**src/rtl/param_systolic_conv_engine_if.sv**
```systemverilog
// Result stream bundle for the convolution engine.
// Master drives valid/data/row/col; slave returns ready.
interface param_systolic_conv_engine_if #(
    parameter int OUT_W = 8,
    parameter int IDX_W = 1
);
    logic             valid;
    logic             ready;
    logic [OUT_W-1:0] data;
    logic [IDX_W-1:0] row;
    logic [IDX_W-1:0] col;

    modport master (
        output valid, data, row, col,
        input  ready
    );

    modport slave (
        input  valid, data, row, col,
        output ready
    );
endinterface

```
**src/rtl/param_systolic_conv_engine.sv**
```systemverilog
// Parametrised K x K valid convolution over an IN_DIM tile.
// One row of OUT_DIM MAC lanes is stepped over the filter taps.
module param_systolic_conv_engine #(
    parameter int DATA_W = 8,
    parameter int OUT_W  = 8,
    parameter int IN_DIM = 4,
    parameter int K      = 3,
    parameter int SAT    = 1,
    localparam int AW =
        (IN_DIM * IN_DIM > 1) ? $clog2(IN_DIM * IN_DIM) : 1,
    localparam int IW =
        (IN_DIM - K + 1 > 1) ? $clog2(IN_DIM - K + 1) : 1
) (
    input  logic              clk_in,
    input  logic              rst,
    input  logic              ld_en,
    input  logic              ld_sel,
    input  logic [AW-1:0]     ld_addr,
    input  logic [DATA_W-1:0] ld_data,
    input  logic              start,
    output logic              busy,
    output logic              done,
    output logic              ovf,
    param_systolic_conv_engine_if.master out
);
    localparam int OUT_DIM = IN_DIM - K + 1;
    localparam int NT      = K * K;
    localparam int ACC_W   = 2 * DATA_W + $clog2(NT);
    localparam int TW      = (NT > 1) ? $clog2(NT) : 1;
    localparam int KW      = (K > 1) ? $clog2(K) : 1;
    localparam int EW      = ACC_W + OUT_W;

    typedef enum logic [1:0] {
        IDLE, COMPUTE, DRAIN, FINISH
    } state_t;

    state_t state;

    logic [DATA_W-1:0] in_mem  [IN_DIM*IN_DIM];
    logic [DATA_W-1:0] flt_mem [NT];
    logic [ACC_W-1:0]  acc     [OUT_DIM];
    logic [ACC_W-1:0]  acc_nxt [OUT_DIM];

    logic [TW-1:0] t;
    logic [KW-1:0] kr;
    logic [KW-1:0] kc;
    logic [IW-1:0] r;
    logic [IW-1:0] lane;
    logic [IW-1:0] nlane;

    assign nlane = lane + 1'b1;

    function automatic logic [OUT_W-1:0] cvt(
        input logic [ACC_W-1:0] a
    );
        logic [EW-1:0] e;
        e = EW'(a);
        if (SAT != 0 && (e >> OUT_W) != '0)
            return '1;
        return e[OUT_W-1:0];
    endfunction

    function automatic logic big(
        input logic [ACC_W-1:0] a
    );
        return (EW'(a) >> OUT_W) != '0;
    endfunction

    // Memories carry no reset; they are only written while idle.
    always_ff @(posedge clk_in) begin
        if (ld_en && state == IDLE) begin
            if (!ld_sel)
                in_mem[ld_addr] <= ld_data;
            else if (int'(ld_addr) < NT)
                flt_mem[TW'(ld_addr)] <= ld_data;
        end
    end

    always_comb begin
        for (int j = 0; j < OUT_DIM; j++) begin
            acc_nxt[j] = acc[j]
                + ACC_W'(in_mem[AW'((int'(r) + int'(kr))
                    * IN_DIM + j + int'(kc))])
                * ACC_W'(flt_mem[t]);
        end
    end

    always_ff @(posedge clk_in or negedge rst) begin
        if (!rst) begin
            state     <= IDLE;
            busy      <= 1'b0;
            done      <= 1'b0;
            ovf       <= 1'b0;
            out.valid <= 1'b0;
            out.data  <= '0;
            out.row   <= '0;
            out.col   <= '0;
            t         <= '0;
            kr        <= '0;
            kc        <= '0;
            r         <= '0;
            lane      <= '0;
            for (int j = 0; j < OUT_DIM; j++)
                acc[j] <= '0;
        end else begin
            done <= 1'b0;
            unique case (state)
                IDLE: begin
                    if (start) begin
                        state <= COMPUTE;
                        busy  <= 1'b1;
                        ovf   <= 1'b0;
                        r     <= '0;
                        t     <= '0;
                        kr    <= '0;
                        kc    <= '0;
                        for (int j = 0; j < OUT_DIM; j++)
                            acc[j] <= '0;
                    end
                end
                COMPUTE: begin
                    for (int j = 0; j < OUT_DIM; j++)
                        acc[j] <= acc_nxt[j];
                    // Lane 0 is presented on the same edge as the last tap.
                    if (t == TW'(NT - 1)) begin
                        state     <= DRAIN;
                        t         <= '0;
                        kr        <= '0;
                        kc        <= '0;
                        lane      <= '0;
                        out.valid <= 1'b1;
                        out.data  <= cvt(acc_nxt[0]);
                        out.row   <= r;
                        out.col   <= '0;
                        if (big(acc_nxt[0]))
                            ovf <= 1'b1;
                    end else begin
                        t <= t + 1'b1;
                        if (kc == KW'(K - 1)) begin
                            kc <= '0;
                            kr <= kr + 1'b1;
                        end else begin
                            kc <= kc + 1'b1;
                        end
                    end
                end
                DRAIN: begin
                    if (out.ready) begin
                        if (lane == IW'(OUT_DIM - 1)) begin
                            out.valid <= 1'b0;
                            for (int j = 0; j < OUT_DIM; j++)
                                acc[j] <= '0;
                            if (r == IW'(OUT_DIM - 1)) begin
                                state <= FINISH;
                            end else begin
                                r     <= r + 1'b1;
                                state <= COMPUTE;
                            end
                        end else begin
                            lane     <= nlane;
                            out.col  <= nlane;
                            out.data <= cvt(acc[nlane]);
                            if (big(acc[nlane]))
                                ovf <= 1'b1;
                        end
                    end
                end
                FINISH: begin
                    done  <= 1'b1;
                    busy  <= 1'b0;
                    state <= IDLE;
                end
                default: state <= IDLE;
            endcase
        end
    end
endmodule

```
**src/flat_wrapper.sv**
```systemverilog
// flat-port wrapper written by rule: the top's interface ports become plain ports
module param_systolic_conv_engine_flat 
#(
    parameter int DATA_W = 8,
    parameter int OUT_W  = 8,
    parameter int IN_DIM = 4,
    parameter int K      = 3,
    parameter int SAT    = 1,
    localparam int AW =
        (IN_DIM * IN_DIM > 1) ? $clog2(IN_DIM * IN_DIM) : 1,
    localparam int IW =
        (IN_DIM - K + 1 > 1) ? $clog2(IN_DIM - K + 1) : 1
)
  (clk_in, rst, ld_en, ld_sel, ld_addr, ld_data, start, busy, done, ovf, out_valid, out_data, out_row, out_col, out_ready);
  param_systolic_conv_engine_if #(.OUT_W(OUT_W), .IDX_W(1)) out_i ();
  input  logic clk_in;
  input  logic rst;
  input  logic ld_en;
  input  logic ld_sel;
  input  logic [AW-1:0] ld_addr;
  input  logic [DATA_W-1:0] ld_data;
  input  logic start;
  output logic busy;
  output logic done;
  output logic ovf;
  output wire logic [$bits(out_i.valid)-1:0] out_valid;
  output wire logic [$bits(out_i.data)-1:0] out_data;
  output wire logic [$bits(out_i.row)-1:0] out_row;
  output wire logic [$bits(out_i.col)-1:0] out_col;
  input wire logic [$bits(out_i.ready)-1:0] out_ready;
  assign out_valid = out_i.valid;
  assign out_data = out_i.data;
  assign out_row = out_i.row;
  assign out_col = out_i.col;
  assign out_i.ready = out_ready;
  param_systolic_conv_engine #(.DATA_W(DATA_W), .OUT_W(OUT_W), .IN_DIM(IN_DIM), .K(K), .SAT(SAT)) u_core (.clk_in(clk_in), .rst(rst), .ld_en(ld_en), .ld_sel(ld_sel), .ld_addr(ld_addr), .ld_data(ld_data), .start(start), .busy(busy), .done(done), .ovf(ovf), .out(out_i));
endmodule
```
**config.mk**
```make
export PLATFORM = ihp-sg13g2
export DESIGN_NAME = param_systolic_conv_engine_flat
export DESIGN_NICKNAME = d
export VERILOG_FILES = /design/src/rtl/param_systolic_conv_engine_if.sv /design/src/rtl/param_systolic_conv_engine.sv /design/src/flat_wrapper.sv
export SDC_FILE = /design/constraint.sdc
export NUM_CORES = 1
export LEC_CHECK = 0
export BUFFER_PORTS_ARGS = -buffer_cell sg13g2_buf_2
export CAP_MARGIN = 10
export CORE_MARGIN = 24
export CORE_UTILIZATION = 35
export CTS_CLUSTER_SIZE = 7
export DETAILED_ROUTE_END_ITERATION = 8
export HOLD_SLACK_MARGIN = 0.03
export PLACE_DENSITY = 0.55
export SLEW_MARGIN = 15
export SYNTH_ARGS = -nofsm -noshare
export SYNTH_HDL_FRONTEND = slang
export SYNTH_SLANG_ARGS = --single-unit
export TNS_END_PERCENT = 20
```
**constraint.sdc**
```tcl
create_clock -name clk_in -period 10.47 [get_ports clk_in]
set_clock_uncertainty 0.15 [all_clocks]
set_input_delay 0.5235 -clock clk_in [delete_from_list [all_inputs] [get_ports clk_in]]
set_output_delay 0.5235 -clock clk_in [all_outputs]
set_load 0.01 [all_outputs]
```
## After elaboration in Yosys (flattened, before gate mapping)

Memory sizes are Yosys's and may differ from the RTL's.
Cells that the tools add are included.

- Bits in registers: 66
- Bits in writable memories: 200
- Output and inout port bits: 14
- Word-level logic and storage cells: 136
- Memories kept: 2

- Add/subtract/negate cells: 11
- Multipliers: 2
- Magnitude comparators: 2
- Equal/unequal tests: 13
- Mux-type cells: 70
- Bitwise operators: 1
- Reduce and logical (&&, ||, !) cells: 20

Memories:

| name | depth | bits a word | read ports | clocked after Yosys merged registers in | wr ports | line | text |
|---|---|---|---|---|---|---|---|
| u_core.in_mem | 16 | 8 | 2 | 0 | 1 | param_systolic_conv_engine.sv:39 | `logic [DATA_W-1:0] in_mem [IN_DIM*IN_DIM];` |
| u_core.flt_mem | 9 | 8 | 1 | 0 | 1 | param_systolic_conv_engine.sv:40 | `logic [DATA_W-1:0] flt_mem [NT];` |

Operator list:

| cell | count |
|---|---|
| $mux 40 | 3 |
| $pmux 40 s3 | 1 |
| $mux 20 | 3 |
| $mux 8 | 7 |
| $reduce_bool 28->1 | 2 |
| $add 20x16->20 | 2 |
| $mux 1 | 33 |
| $mul 8x8->16 | 2 |
| $mux 2 | 10 |
| $reduce_and 4->1 | 5 |
| $pmux 8 s2 | 1 |
| $pmux 1 s2 | 5 |
| $add 4x3->4 | 2 |
| $mux 4 | 2 |
| $ne 2x1->1 const B | 4 |
| $pmux 2 s2 | 2 |
| $pmux 2 s4 | 1 |
| $pmux 4 s2 | 1 |
| $reduce_bool 2->1 | 4 |
| $reduce_and 7->1 | 1 |
| $eq 2x2->1 const B | 3 |
| $ne 2x2->1 const B | 3 |
| $reduce_and 2->1 | 3 |
| $reduce_and 3->1 | 2 |
| 15 further kinds | 17 |

## Longest topological paths before layout

Gate-level depths: netlist (run 1).

- Word-level depth: 14
- Gate-level depth with buffers: 32

## Worst setup path after synthesis (run 1)

OpenSTA, ideal clock, no wires.

- Kind: flip-flop to flip-flop
- Start: register u_core.kc[0]
- End: register u_core.out.data[6] (netlist name)
- Library setup time: 125 ps
- Arrival time: 3583 ps
- Required time: 10195 ps
- Setup slack: 6612 ps
- Cell stages (with the launch flop): 29
- Path buffers: 8
- Period minus slack after synthesis: 3858 ps
- Cells stage by stage: dfrbpq_1 > buf_16 > buf_8 > mux4_1 > mux4_1 > buf_2 > a221oi_1 > buf_1 > or3_1 > nand4_1 > a21o_1 > nand4_1 > buf_2 > o21ai_1 > and3_1 > or4_1 > xnor2_1 > a221oi_1 > a221oi_1 > buf_4 > o21ai_1 > buf_4 > nand3b_1 > nand4_1 > nor4_2 > nand4_1 > nor3_2 > buf_8 > a21oi_2

- Cells in the longest elaborated chain, start to end: 11

RTL lines:

| what | line | text |
|---|---|---|
| start, declared | param_systolic_conv_engine.sv:46 | `logic [KW-1:0] kc;` |
| start signal, assigned | param_systolic_conv_engine.sv:143 | `kc <= kc + 1'b1;` |
| $add 4x3->4 * | param_systolic_conv_engine.sv:83 | `* IN_DIM + j + int'(kc))])` |
| $mem_v2 16x8 * | - |  |
| $mul 8x8->16 * | param_systolic_conv_engine.sv:84 | `* ACC_W'(flt_mem[t]);` |
| $add 20x16->20 * | param_systolic_conv_engine.sv:82 | `+ ACC_W'(in_mem[AW'((int'(r) + int'(kr))` |
| $reduce_bool 28->1 | param_systolic_conv_engine.sv:58 | `if (SAT != 0 && (e >> OUT_W) != '0)` |
| $mux 1 | param_systolic_conv_engine.sv:58 |  |
| $mux 1 | param_systolic_conv_engine.sv:125 | `if (t == TW'(NT - 1)) begin` |
| $mux 1 | param_systolic_conv_engine.sv:107 | `unique case (state)` |
| $mux 8 * | param_systolic_conv_engine.sv:60 | `return e[OUT_W-1:0];` |
| $mux 8 * | param_systolic_conv_engine.sv:125 |  |
| $pmux 8 s2 * | param_systolic_conv_engine.sv:107 |  |

Mark *: on every way between the ends. The rest lies on a longest branch, timed or not. The select of a mux whose other input is x is not followed.
A chain may end at the register's enable or synchronous reset.

## Worst setup path after layout (run 1)

- Start: register u_core.kc[0]
- End: register u_core.out.data[3] (netlist name)

- Cells in the longest elaborated chain, start to end: 11

RTL lines:

| what | line |
|---|---|
| $add 4x3->4 * | param_systolic_conv_engine.sv:83 |
| $mem_v2 16x8 * | - |
| $mul 8x8->16 * | param_systolic_conv_engine.sv:84 |
| $add 20x16->20 * | param_systolic_conv_engine.sv:82 |
| $reduce_bool 28->1 | param_systolic_conv_engine.sv:58 |
| $mux 1 | param_systolic_conv_engine.sv:58 |
| $mux 1 | param_systolic_conv_engine.sv:125 |
| $mux 1 | param_systolic_conv_engine.sv:107 |
| $mux 8 * | param_systolic_conv_engine.sv:60 |
| $mux 8 * | param_systolic_conv_engine.sv:125 |
| $pmux 8 s2 * | param_systolic_conv_engine.sv:107 |

Marked as above.

==> results of run 1 <==
[registers in the layout, summed over array words and instances (netlist names), 2 cells and up]
signal           count
u_core.t             4
u_core.flt_mem      72
u_core.acc          40
u_core.in_mem      128
u_core.kr            2
u_core.kc            2
u_core.state         2
u_core.out.data      8
[synthesized netlist by cell type (4+ instances only)]
library cell  count  area share
a21o_1           76       0.023
a21oi_1         106       0.023
a21oi_2          30       0.011
a221oi_1         56       0.020
a22oi_1          72       0.019
and2_1           62       0.014
and3_1           19      0.0058
and4_1            7      0.0025
buf_1           208       0.036
buf_16            6      0.0066
buf_2            48       0.011
buf_4            48       0.017
buf_8            19       0.011
dfrbpq_1        266        0.31
inv_1           114       0.015
mux2_1          241        0.11
mux4_1           97       0.089
nand2_1         243       0.043
nand2_2           5      0.0013
nand2b_1         45      0.0099
nand3_1          73       0.016
nand3b_1         15      0.0046
nand4_1          54       0.014
nor2_1          149       0.026
nor2b_1          32      0.0070
nor3_1           46       0.010
nor3_2            4      0.0016
nor4_1           15      0.0039
nor4_2            4      0.0021
o21ai_1         198       0.043
or2_1            28      0.0061
or3_1            21      0.0064
or4_1            10      0.0035
xnor2_1         171       0.060
xor2_1           46       0.016
[path summary, 6_finish.rpt]
kind	startpoint	slack, ns	end
min in group asynchronous	rst	0.35	u_core.acc[26]
worst max-delay path	u_core.kc[0]	4.06	u_core.out.data[3]
max in group asynchronous	rst	8.95	u_core.t[1]
worst min register to register	u_core.acc[5]	0.16	u_core.acc[5]
worst min-delay path	u_core.acc[5]	0.16	u_core.acc[5]
worst max register to register	u_core.kc[0]	4.06	u_core.out.data[3]
[cells by family (layout without fill, tap and decap cells)]
family / count (synthesis) / after routing
muxes: 339 / 339
other: 1 / 200
buffers and inverters: 444 / 357
and+or+nand+nor: 834 / 834
xor gates and xnor gates: 217 / 217
DFF: 266 / 266
AOI/OAI and AO/OA: 538 / 538
[area by class of cell]
| type | instances | share of cell area |
|---|---|---|
| multi-input combinational | 1928 | 0.565 |
| tie | 200 | 0.0336 |
| inverter | 115 | 0.0145 |
| clock buffer | 49 | 0.0515 |
| sequential | 266 | 0.302 |
| timing repair buffer | 193 | 0.0338 |
[report_power, final]
group          total (mW)  internal (mW)  switching (mW)
clock network        1.02          0.680           0.339
registers            1.70           1.59           0.107
logic                1.49          0.736           0.757
total                4.22           3.01            1.20
[critical path, stage by stage (launching register included)]
cell and delay, ns:
dfrbpq_1 0.28, buf_1 0.24, buf_1 0.26, buf_1 0.31, buf_1 0.29, mux4_1 0.19, mux2_1 0.15, a22oi_1 0.26
buf_1 0.25, a21oi_2 0.10, xnor2_1 0.24, xnor2_1 0.21, xor2_1 0.32, xnor2_1 0.17, xnor2_1 0.13, or3_1 0.15
nand3_1 0.14, nand4_1 0.09, nand4_1 0.21, a221oi_1 0.33, o21ai_1 0.29, nand4_1 0.11, nand4_1 0.21, nor4_2 0.18
nand4_1 0.39, nor3_2 0.50, a21oi_2 0.13
[stage by stage]
stage           util  cell area (µm²)  setup slack, ns  total power, mW  std cells
3_3_place_gp   0.350            40900             4.28             3.18       2702
2_1_floorplan      -            42800             6.61             2.98       2838
5_1_grt        0.369            43200             3.57             4.40       2751
6_report       0.369            43200             4.06             4.22       2751
4_1_cts        0.369            43200             4.07             4.22       2751
3_5_place_dp   0.350            40900             4.10             3.20       2702
[routing by layer]
metal   GRT usage  vias to the layer above  wire [µm]
Metal1          -                     9533          -
Metal2      0.178                     8829      44500
Metal3      0.135                      577      44900
Metal4    0.00117                        6       3780
Metal5          0                        -         59
==> run summary, run 1 <==
============================================================================================
Outcome                                                                         complete, no violations
Setup TNS                                                                               0 ns
Final HPWL from detailed placement                                                 74,900 µm
Area growth from synthesis to layout                                                   4.26%
Number of max-slew violations in the final report                                          0
Basic-gate share of the synthesized area counting and, or, nand and nor cells          0.178
Max-fanout violation count                                                                 0
Cts repair resizes                                                                         0
Worst hold slack                                                                    0.164 ns
Cell Rows                                                                                 90
Min Tclk post-route                                                                  6.41 ns
Total overflow reported by the global router                                               0
Count of maximum capacitance violations                                                    0
Tapcells                                                                                   0
Sink count of the clock tree                                                             266
Number of global-route vias before repair                                             19,000
Post-synthesis compound-gate area fraction                                             0.139
Primary FF master, synth                                                            dfrbpq_1
Clock Tree Root                                                                       buf_16
Share of the synthesized netlist area taken by xor and xnor gates                     0.0761
Antenna cells                                                                              0
Worst slew pin tran                                                                 0.918 ns
Seq cells post-synth                                                                     266
Antenna violation net count after detailed routing                                         0
Achievable frequency                                                                 156 MHz
Synthesized area divided by synthesized cell count                                  15.7 µm²
Max Buffers Root-to-Sink                                                                   3
Highest net fanout along the worst path                                                    8
Length of the first detailed-routing pass in iterations                                    5
Top library cells by usage in the layout, fill and taps aside                   266 x dfrbpq_1, 243 x nand2_1, 241 x mux2_1
Cell depth of the worst min-delay path                                                     2
Ratio of final minimum period to clock period                                          0.613
Filler cells                                                                           7,423
H-Tree Level Count                                                                         3
Share of synthesized area spent on multiplexers                                        0.195
DRT Wirelength                                                                     93,300 µm
Initial core utilization                                                               0.354
Die outline area                                                                   0.154 mm²
Routed WL per cell                                                                   33.9 µm
Element type at the critical path start                                                 flop
Vert. Die Dim                                                                         392 µm
Share of post-route cells with drive strength above 1                                 0.0462
TritonCTS clock tree                                                                   built
Min-Delay Path Class                                                                 reg2reg
Worst Reg-to-Reg Cells                                                                    26
Static leakage power                                                                 4800 nW
Avg Vias per Cell                                                                       6.89
Gate count after technology mapping                                                    2,639
Final #Nets                                                                            2,769
Number of DRC violations after detailed routing                                            0
Clock Pin Slew Worst Setup and Hold Paths                                            0.02 ns
Global-route usage over all layers                                                    0.0776
Mapped cell area                                                                  0.0414 mm²
Setup repair after global routing missed its margin                                    false
Multi-input logic area                                                            0.0244 mm²
Boundary Pins                                                                             32
Data required time of the critical path                                             10.45 ns
Library cells used by synthesis                                                           40
Number of post-CTS setup repair buffers                                                    0
CTS Buf Count                                                                             47
Storage element area                                                              0.0130 mm²
Highest ir drop seen on vdd                                                        0.00200 V
Hold buffer count at cts                                                                   0
Dominant combinational cell family by area after synthesis                      multiplexers
Latest clock arrival within the worst-skew pair                                      0.29 ns
Core region area                                                                   0.117 mm²
Critical path type                                                                   reg2reg
Vias post-DR                                                                          18,900
Power density relative to cell area                                              97.7 mW/mm²
Width of the die                                                                      392 µm
Final RePlAce weighted congestion                                                      0.500
Initial antenna violation count                                                            0
Number of buffer cells added on primary ports                                             31
CP arrival                                                                           6.39 ns
Critical path endpoint category                                                         flop
Wire length of the first global-routing pass                                      140,000 µm
Number of endpoints with negative hold slack in the final report                           0
Most common cell after layout, fill and taps aside                                  dfrbpq_1
Largest net degree at the start of global routing                                          9
Count of endpoints failing setup in the final report                                       0
Worst slew margin relative to its limit                                                0.634
Syn. warnings                                                                              1
Number of DRC markers in iteration 0                                                   1,151
Register area share after synthesis                                                    0.315
============================================================================================
No activity file was read; power rests on OpenSTA's default activity.
==> run 2, diff against run 1 <==
--- a/config.mk
+++ b/config.mk
@@ -5,6 +5,7 @@
 export SDC_FILE = /design/constraint.sdc
 export NUM_CORES = 1
 export LEC_CHECK = 0
+export ABC_AREA = 1
 export BUFFER_PORTS_ARGS = -buffer_cell sg13g2_buf_2
 export CAP_MARGIN = 10
 export CORE_MARGIN = 24
==> constraint.sdc (replaced) <==
create_clock -name clk_in -period 6.2 [get_ports clk_in]
set_clock_uncertainty 0.15 [all_clocks]
set_input_delay 0.31 -clock clk_in [delete_from_list [all_inputs] [get_ports clk_in]]
set_output_delay 0.31 -clock clk_in [all_outputs]
set_load 0.01 [all_outputs]
==> run summary, run 2 <==
==================================================================================
Number of DRC markers in iteration 0                                           933   -19%
Setup repair after global routing missed its margin                          false
Width of the die                                                            366 µm   -6.6%
Critical path endpoint category                                               flop
Share of post-route cells with drive strength above 1                       0.0788   +0.0326
Cts repair resizes                                                               0   unchanged
Tapcells                                                                         0   unchanged
Critical path startpoint                                              u_core.kc[1]
Latest clock arrival within the worst-skew pair                            0.29 ns   about the same
Length of the first detailed-routing pass in iterations                          6   +1
Number of endpoints with negative hold slack in the final report                 0   unchanged
Mapped cell area                                                        0.0354 mm²   -15%
Number of max-slew violations in the final report                                0   unchanged
Sink count of the clock tree                                                   266   unchanged
Worst slew margin relative to its limit                                      0.766   +0.132
Total overflow reported by the global router                                     0   unchanged
Most frequent cells after synthesis                                   615 x nand2_1, 285 x o21ai_1, 266 x dfrbpq_1, 189 x nor2_1, 168 x a21oi_1
Outcome                                                               complete, no violations
Clock Tree Root                                                             buf_16
Highest ir drop seen on vdd                                              0.00702 V   +250%
Data required time of the critical path                                    6.21 ns   -4.24 ns
Endpoint of the worst-slack reg-to-reg timing path                    u_core.out.data[7]
Boundary Pins                                                                   32   unchanged
Final HPWL from detailed placement                                       63,700 µm   -15%
Syn. warnings                                                                    1   unchanged
Vias post-DR                                                                17,900   -5.7%
Count of endpoints failing setup in the final report                             0   unchanged
Top cell type by total area after synthesis                               dfrbpq_1
Critical path's slowest cell                                              dfrbpq_1
Worst setup endpoint                                                  u_core.out.data[7]
Achievable frequency                                                       193 MHz   +24%
Library cells used by synthesis                                                 36   -10%
Worst Reg-to-Reg Cells                                                          42   +62%
Min Tclk post-route                                                        5.17 ns   -1.24 ns
Die outline area                                                         0.134 mm²   -13%
Number of global-route vias before repair                                   17,700   -7.1%
Internal reg-to-reg setup slack                                            1.03 ns   -3.03 ns
Family of cells with the greatest summed delay on the critical path   simple AND/OR/NAND/NOR gates
Most repeated cell in the gate-level netlist after synthesis               nand2_1
Dpl cell area                                                           0.0360 mm²   -12%
Vert. Die Dim                                                               366 µm   -6.6%
Cell Count Post-Placement                                                    2,894   +7.1%
Routed wire length on Metal4                                               3290 µm   -13%
Setup TNS                                                                     0 ns   unchanged
Number of DRC violations after detailed routing                                  0   unchanged
Post-layout instance count excluding filler cells                            2,944   +7.0%
Combined buffer and inverter count along the critical path                       7   +2
Initial antenna violation count                                                  0   unchanged
Avg Vias per Cell                                                             6.07   -12%
CTS Buf Count                                                                   47   unchanged
Final #Nets                                                                  2,962   +7.0%
Wire length of the first global-routing pass                            119,000 µm   -15%
Initial core utilization                                                     0.355   +0.000887
Max Buffers Root-to-Sink                                                         3   unchanged
Amount of wire on Metal3 after detailed routing                          36,100 µm   -20%
Core region area                                                        0.0997 mm²   -15%
Worst slew pin tran                                                       0.586 ns   -0.331 ns
Top cells by area in the synthesized netlist                          dfrbpq_1 37%, nand2_1 13%, o21ai_1 7.3%
Filler cells                                                                 6,520   -12%
Synthesized area divided by synthesized cell count                        13.2 µm²   -16%
Critical path's largest stage delay                                        0.24 ns   -0.26 ns
Antenna cells                                                                    0   unchanged
Register with the most flip-flops                                     u_core.in_mem
H-Tree Level Count                                                               3   unchanged
Min-Delay Path Class                                                        in2reg
Design area                                                             0.0382 mm²   -11%
Library cell appearing most often on the critical path                     nand2_2
Cell depth of the worst min-delay path                                           2   unchanged
Static leakage power                                                       3980 nW   -17%
Primary FF master, synth                                                  dfrbpq_1
Gate count after technology mapping                                          2,673   +1.3%
Cell Rows                                                                       83   -7.8%
Number of buffer cells added on primary ports                                   31   unchanged
TritonCTS clock tree                                                         built
Largest net degree at the start of global routing                                9   unchanged
Ratio of final minimum period to clock period                                0.835   +0.222
Area growth from synthesis to layout                                         7.95%
Flip-flop count of the largest register, all copies and words added            128   unchanged
Path length in cells of the critical path                                       42   +62%
DRT Wirelength                                                           78,400 µm   -16%
CP arrival                                                                 5.18 ns   -1.21 ns
Worst hold slack                                                          0.106 ns   -0.0578 ns
Seq cells post-synth                                                           266   unchanged
Max-fanout violation count                                                       0   unchanged
Highest net fanout along the worst path                                          8   unchanged
Final RePlAce weighted congestion                                            0.488   -2.4%
Antenna violation net count after detailed routing                               0   unchanged
Critical path type                                                         reg2reg
Routed WL per cell                                                         26.6 µm   -21%
Most common cell after layout, fill and taps aside                         nand2_1
Register area share after synthesis                                          0.368   +0.0535
Element type at the critical path start                                       flop
Proportion of netlist area held by the largest area contributor              0.368   +0.0535
Length of routed wiring on Metal2                                        38,800 µm   -13%
Power density relative to cell area                                     228 mW/mm²   +130%
Top library cells by usage in the layout, fill and taps aside         615 x nand2_1, 285 x o21ai_1, 266 x dfrbpq_1
Largest registers in the final layout                                 u_core.in_mem: 128 flops, u_core.flt_mem: 72 flops, u_core.acc: 40 flops
Clock Pin Slew Worst Setup and Hold Paths                                  0.02 ns   about the same
Count of maximum capacitance violations                                          0   unchanged
Global-route usage over all layers                                          0.0761   -0.00146
Origin of the critical flop-to-flop path                              u_core.kc[1]
==================================================================================
==> run 2: worst min path at each step <==
stage	startpoint	endpoint	slack, ns
2_1_floorplan	u_core.flt_mem[0][3]	u_core.flt_mem[0][3]	0.12
4_1_cts	start	u_core.t[1]	0.06
3_3_place_gp	u_core.flt_mem[6][3]	u_core.flt_mem[6][3]	0.13
3_5_place_dp	u_core.flt_mem[0][4]	u_core.flt_mem[0][4]	0.13
5_1_grt	start	u_core.t[1]	0.07
6_report	start	u_core.t[1]	0.11
==> run 2: logic make-up after synthesis <==
group,count (synthesis),synth area share
compound gates,564,0.152
buf+inv,346,0.0953
xor+xnor,215,0.0882
other cells,1,0.000205
flops,266,0.368
simple gates,1281,0.296
==> run 2: per-layer routing <==
metal,track usage,share of wire,up-vias
Metal2,0.178,0.49,8182
Metal1,-,-,9226
Metal4,0.00139,0.042,11
Metal3,0.129,0.46,452
Metal5,0.000358,0.0030,-
==> run 2: cell type report <==
cell class	instances	area [µm²]	share of cell area
Clock buffer	49	2220	0.0582
Inverter	171	1010	0.0266
Multi-Input combinational cell	2060	19000	0.497
Sequential cell	266	13000	0.341
Tie cell	200	1450	0.0380
Timing Repair Buffer	198	1500	0.0394
==> run 2: what timing repair did <==
action,in CTS,in global routing
setup buffers,0,0
hold endpoints to repair,1,0
hold buffers,1,0
==> run 2: worst reg2reg max path: cells and delay by family, from the launching register on <==
| kind | cells | stage delay (ns) |
|---|---|---|
| AOI/OAI and AO/OA | 4 | 0.45 |
| xor gates and xnor gates | 3 | 0.57 |
| buffers and inverters | 7 | 1.18 |
| DFF | 1 | 0.24 |
| and+or+nand+nor | 28 | 2.45 |
==> run 2: report_power, final <==
part           switching, mW  internal [mW]
Sequential             0.211           2.85
Clock                  0.569           1.15
Combinational           2.53           1.39
==> run 2: per-stage QoR <==
stage	power (mW)	worst slack, ns	utilization
final	8.70	1.03	0.383
after floorplan	6.38	2.51	-
after CTS	8.70	1.07	0.383
after global placement	6.91	1.27	0.361
after global routing	9.25	0.527	0.383
after detailed placement	6.97	1.08	0.361
==> run 3, diff against run 2 <==
==> constraint.sdc (replaced) <==
create_clock -name clk_in -period 5.4 [get_ports clk_in]
set_clock_uncertainty 0.15 [all_clocks]
set_input_delay 0.27 -clock clk_in [delete_from_list [all_inputs] [get_ports clk_in]]
set_output_delay 0.27 -clock clk_in [all_outputs]
set_load 0.01 [all_outputs]
==> run summary, run 3 (synthesized netlist as in run 2, its figures left out) <==
==================================================================================
Count of maximum capacitance violations                                          0   unchanged
Static leakage power                                                       3990 nW   +0.11%
Internal reg-to-reg setup slack                                            0.57 ns   -0.46 ns
Cell Rows                                                                       83   unchanged
Storage element area                                                    0.0130 mm²   unchanged
Number of endpoints with negative hold slack in the final report                 0   unchanged
Min Tclk post-route                                                        4.83 ns   -0.340 ns
Largest registers in the final layout                                 u_core.in_mem: 128 flops, u_core.flt_mem: 72 flops, u_core.acc: 40 flops
Amount of wire on Metal3 after detailed routing                          36,500 µm   +1.1%
Flip-flop count of the largest register, all copies and words added            128   unchanged
Register with the most flip-flops                                     u_core.in_mem
Top library cells by usage in the layout, fill and taps aside         612 x nand2_1, 285 x o21ai_1, 266 x dfrbpq_1
Least setup slack across all paths after layout                           0.566 ns   -0.460 ns
Number of max-slew violations in the final report                                0   unchanged
Worst slew pin tran                                                       0.580 ns   -0.00664 ns
Critical path's largest stage delay                                        0.27 ns   +0.03 ns
Area growth from synthesis to layout                                         8.38%
Final #Nets                                                                  2,975   +0.44%
Count of endpoints failing setup in the final report                             0   unchanged
Avg Vias per Cell                                                             6.00   -1.1%
Number of DRC markers in iteration 0                                           804   -14%
Top routing layer in use                                                    Metal5
Critical path's slowest cell                                              dfrbpq_1
CTS Buf Count                                                                   47   unchanged
Critical path type                                                         reg2reg
Achievable frequency                                                       207 MHz   +7.0%
Element type at the critical path start                                       flop
Boundary Pins                                                                   32   unchanged
Initial antenna violation count                                                  0   unchanged
Routed WL per cell                                                         26.7 µm   +0.33%
Design area                                                             0.0383 mm²   +0.40%
Data required time of the critical path                                    5.41 ns   -0.80 ns
Wire length of the first global-routing pass                            121,000 µm   +1.4%
Initial core utilization                                                     0.355   unchanged
Filler cells                                                                 6,491   -0.44%
H-Tree Level Count                                                               3   unchanged
Width of the die                                                            366 µm   unchanged
Critical path endpoint category                                               flop
Max-fanout violation count                                                       0   unchanged
Die outline area                                                         0.134 mm²   unchanged
Largest net degree at the start of global routing                                9   unchanged
Number of DRC violations after detailed routing                                  0   unchanged
Vert. Die Dim                                                               366 µm   unchanged
Number of global-route vias before repair                                   17,700   +0.023%
Worst setup endpoint                                                  u_core.out.data[0]
Library cell appearing most often on the critical path                     nand2_2
Clock Pin Slew Worst Setup and Hold Paths                                  0.03 ns   about the same
DRT Wirelength                                                           79,000 µm   +0.78%
Antenna cells                                                                    0   unchanged
Critical path startpoint                                              u_core.kc[0]
Vias post-DR                                                                17,800   -0.65%
Clock Tree Root                                                             buf_16
Multi-input logic area                                                  0.0190 mm²   about the same
Latest clock arrival within the worst-skew pair                            0.28 ns   about the same
Worst slew margin relative to its limit                                      0.769   +0.00265
Max Buffers Root-to-Sink                                                         3   unchanged
Final RePlAce weighted congestion                                            0.481   -1.5%
Worst hold slack                                                         0.0971 ns   -0.00902 ns
Total overflow reported by the global router                                     0   unchanged
Power density relative to cell area                                     263 mW/mm²   +15%
Worst Reg-to-Reg Cells                                                          41   -2.4%
Ratio of final minimum period to clock period                                0.895   +0.0607
Min-Delay Path Class                                                        in2reg
Most common cell after layout, fill and taps aside                         nand2_1
Sink count of the clock tree                                                   266   unchanged
Number of buffer cells added on primary ports                                   31   unchanged
Origin of the critical flop-to-flop path                              u_core.kc[0]
TritonCTS clock tree                                                         built
Worst Setup Slack post-DPL                                                0.425 ns   -0.653 ns
Share of post-route cells with drive strength above 1                       0.0822   +0.00337
Outcome                                                               complete, no violations
Highest net fanout along the worst path                                          8   unchanged
Highest ir drop seen on vdd                                               0.0256 V   +260%
Final HPWL from detailed placement                                       64,000 µm   +0.49%
Tapcells                                                                         0   unchanged
Global-route usage over all layers                                          0.0768   +0.000711
Length of routed wiring on Metal2                                        39,700 µm   +2.5%
Core region area                                                        0.0997 mm²   unchanged
Setup repair after global routing missed its margin                          false
Dpl cell area                                                           0.0360 mm²   +0.20%
Length of the first detailed-routing pass in iterations                          5   -1
Antenna violation net count after detailed routing                               0   unchanged
Setup TNS                                                                     0 ns   unchanged
Total power consumption of the routed design                               10.1 mW   +16%
CP arrival                                                                 4.85 ns   -0.33 ns
Endpoint of the worst-slack reg-to-reg timing path                    u_core.out.data[0]
Routed wire length on Metal4                                               2540 µm   -23%
==================================================================================
-- run 3: cell types whose count changed in the layout (fill, tap and decap cells not counted) --
cell           previous run  this run
dlygate4sd3_1             1         4
nand2_2                  94        97
buf_4                     0         1
nand2_1                 615       612
buf_2                    32        39
buf_1                   165       167
-- run 3: final cells by class --
| cell class | count | area share |
|---|---|---|
| clock buffer | 49 | 0.0580 |
| inverter | 171 | 0.0265 |
| multi-input combinational | 2060 | 0.495 |
| sequential | 266 | 0.340 |
| tie | 200 | 0.0379 |
| timing repair buffer | 211 | 0.0429 |
-- run 3: metrics by stage --
| step | cells | utilization |
|---|---|---|
| floorplan | 2872 | - |
| global placement | 2902 | 0.361 |
| detailed placement | 2902 | 0.361 |
| CTS | 2953 | 0.384 |
| global route | 2957 | 0.385 |
| finish | 2957 | 0.385 |
-- run 3: metal layers --
metal | up-vias | GRT usage
Metal3 | 407 | 0.131
Metal4 | 13 | 0.00174
Metal5 | - | 0.000511
Metal2 | 8090 | 0.179
Metal1 | 9244 | -
-- run 3: worst max-delay path, delay by kind of cell (launching register included) --
kind | cells | cell delay [ns]
compound gates | 4 | 0.43
xor+xnor | 3 | 0.56
buf+inv | 6 | 0.83
flops | 1 | 0.27
simple gates | 28 | 2.46
-- run 3: worst min-delay path by stage --
stage                               from                   end  depth (start not counted)
floorplan           u_core.flt_mem[0][3]  u_core.flt_mem[0][3]                          2
global placement    u_core.flt_mem[4][6]  u_core.flt_mem[4][6]                          2
detailed placement  u_core.flt_mem[6][6]  u_core.flt_mem[6][6]                          2
CTS                           ld_data[7]  u_core.flt_mem[4][7]                          3
global route                  ld_data[1]   u_core.in_mem[5][1]                          3
finish                        ld_data[1]   u_core.in_mem[6][1]                          3
-- run 3: timing repair --
item	4_1_cts	5_1_grt
setup buffers	0	2
gates resized for setup	0	7
hold buffers	2	2
hold endpoints to repair	3	3
setup endpoints to repair	0	9
-- run 3: power by group --
group	switching [mW]	internal, mW
Combinational	2.97	1.61
Clock	0.660	1.32
Sequential	0.227	3.27
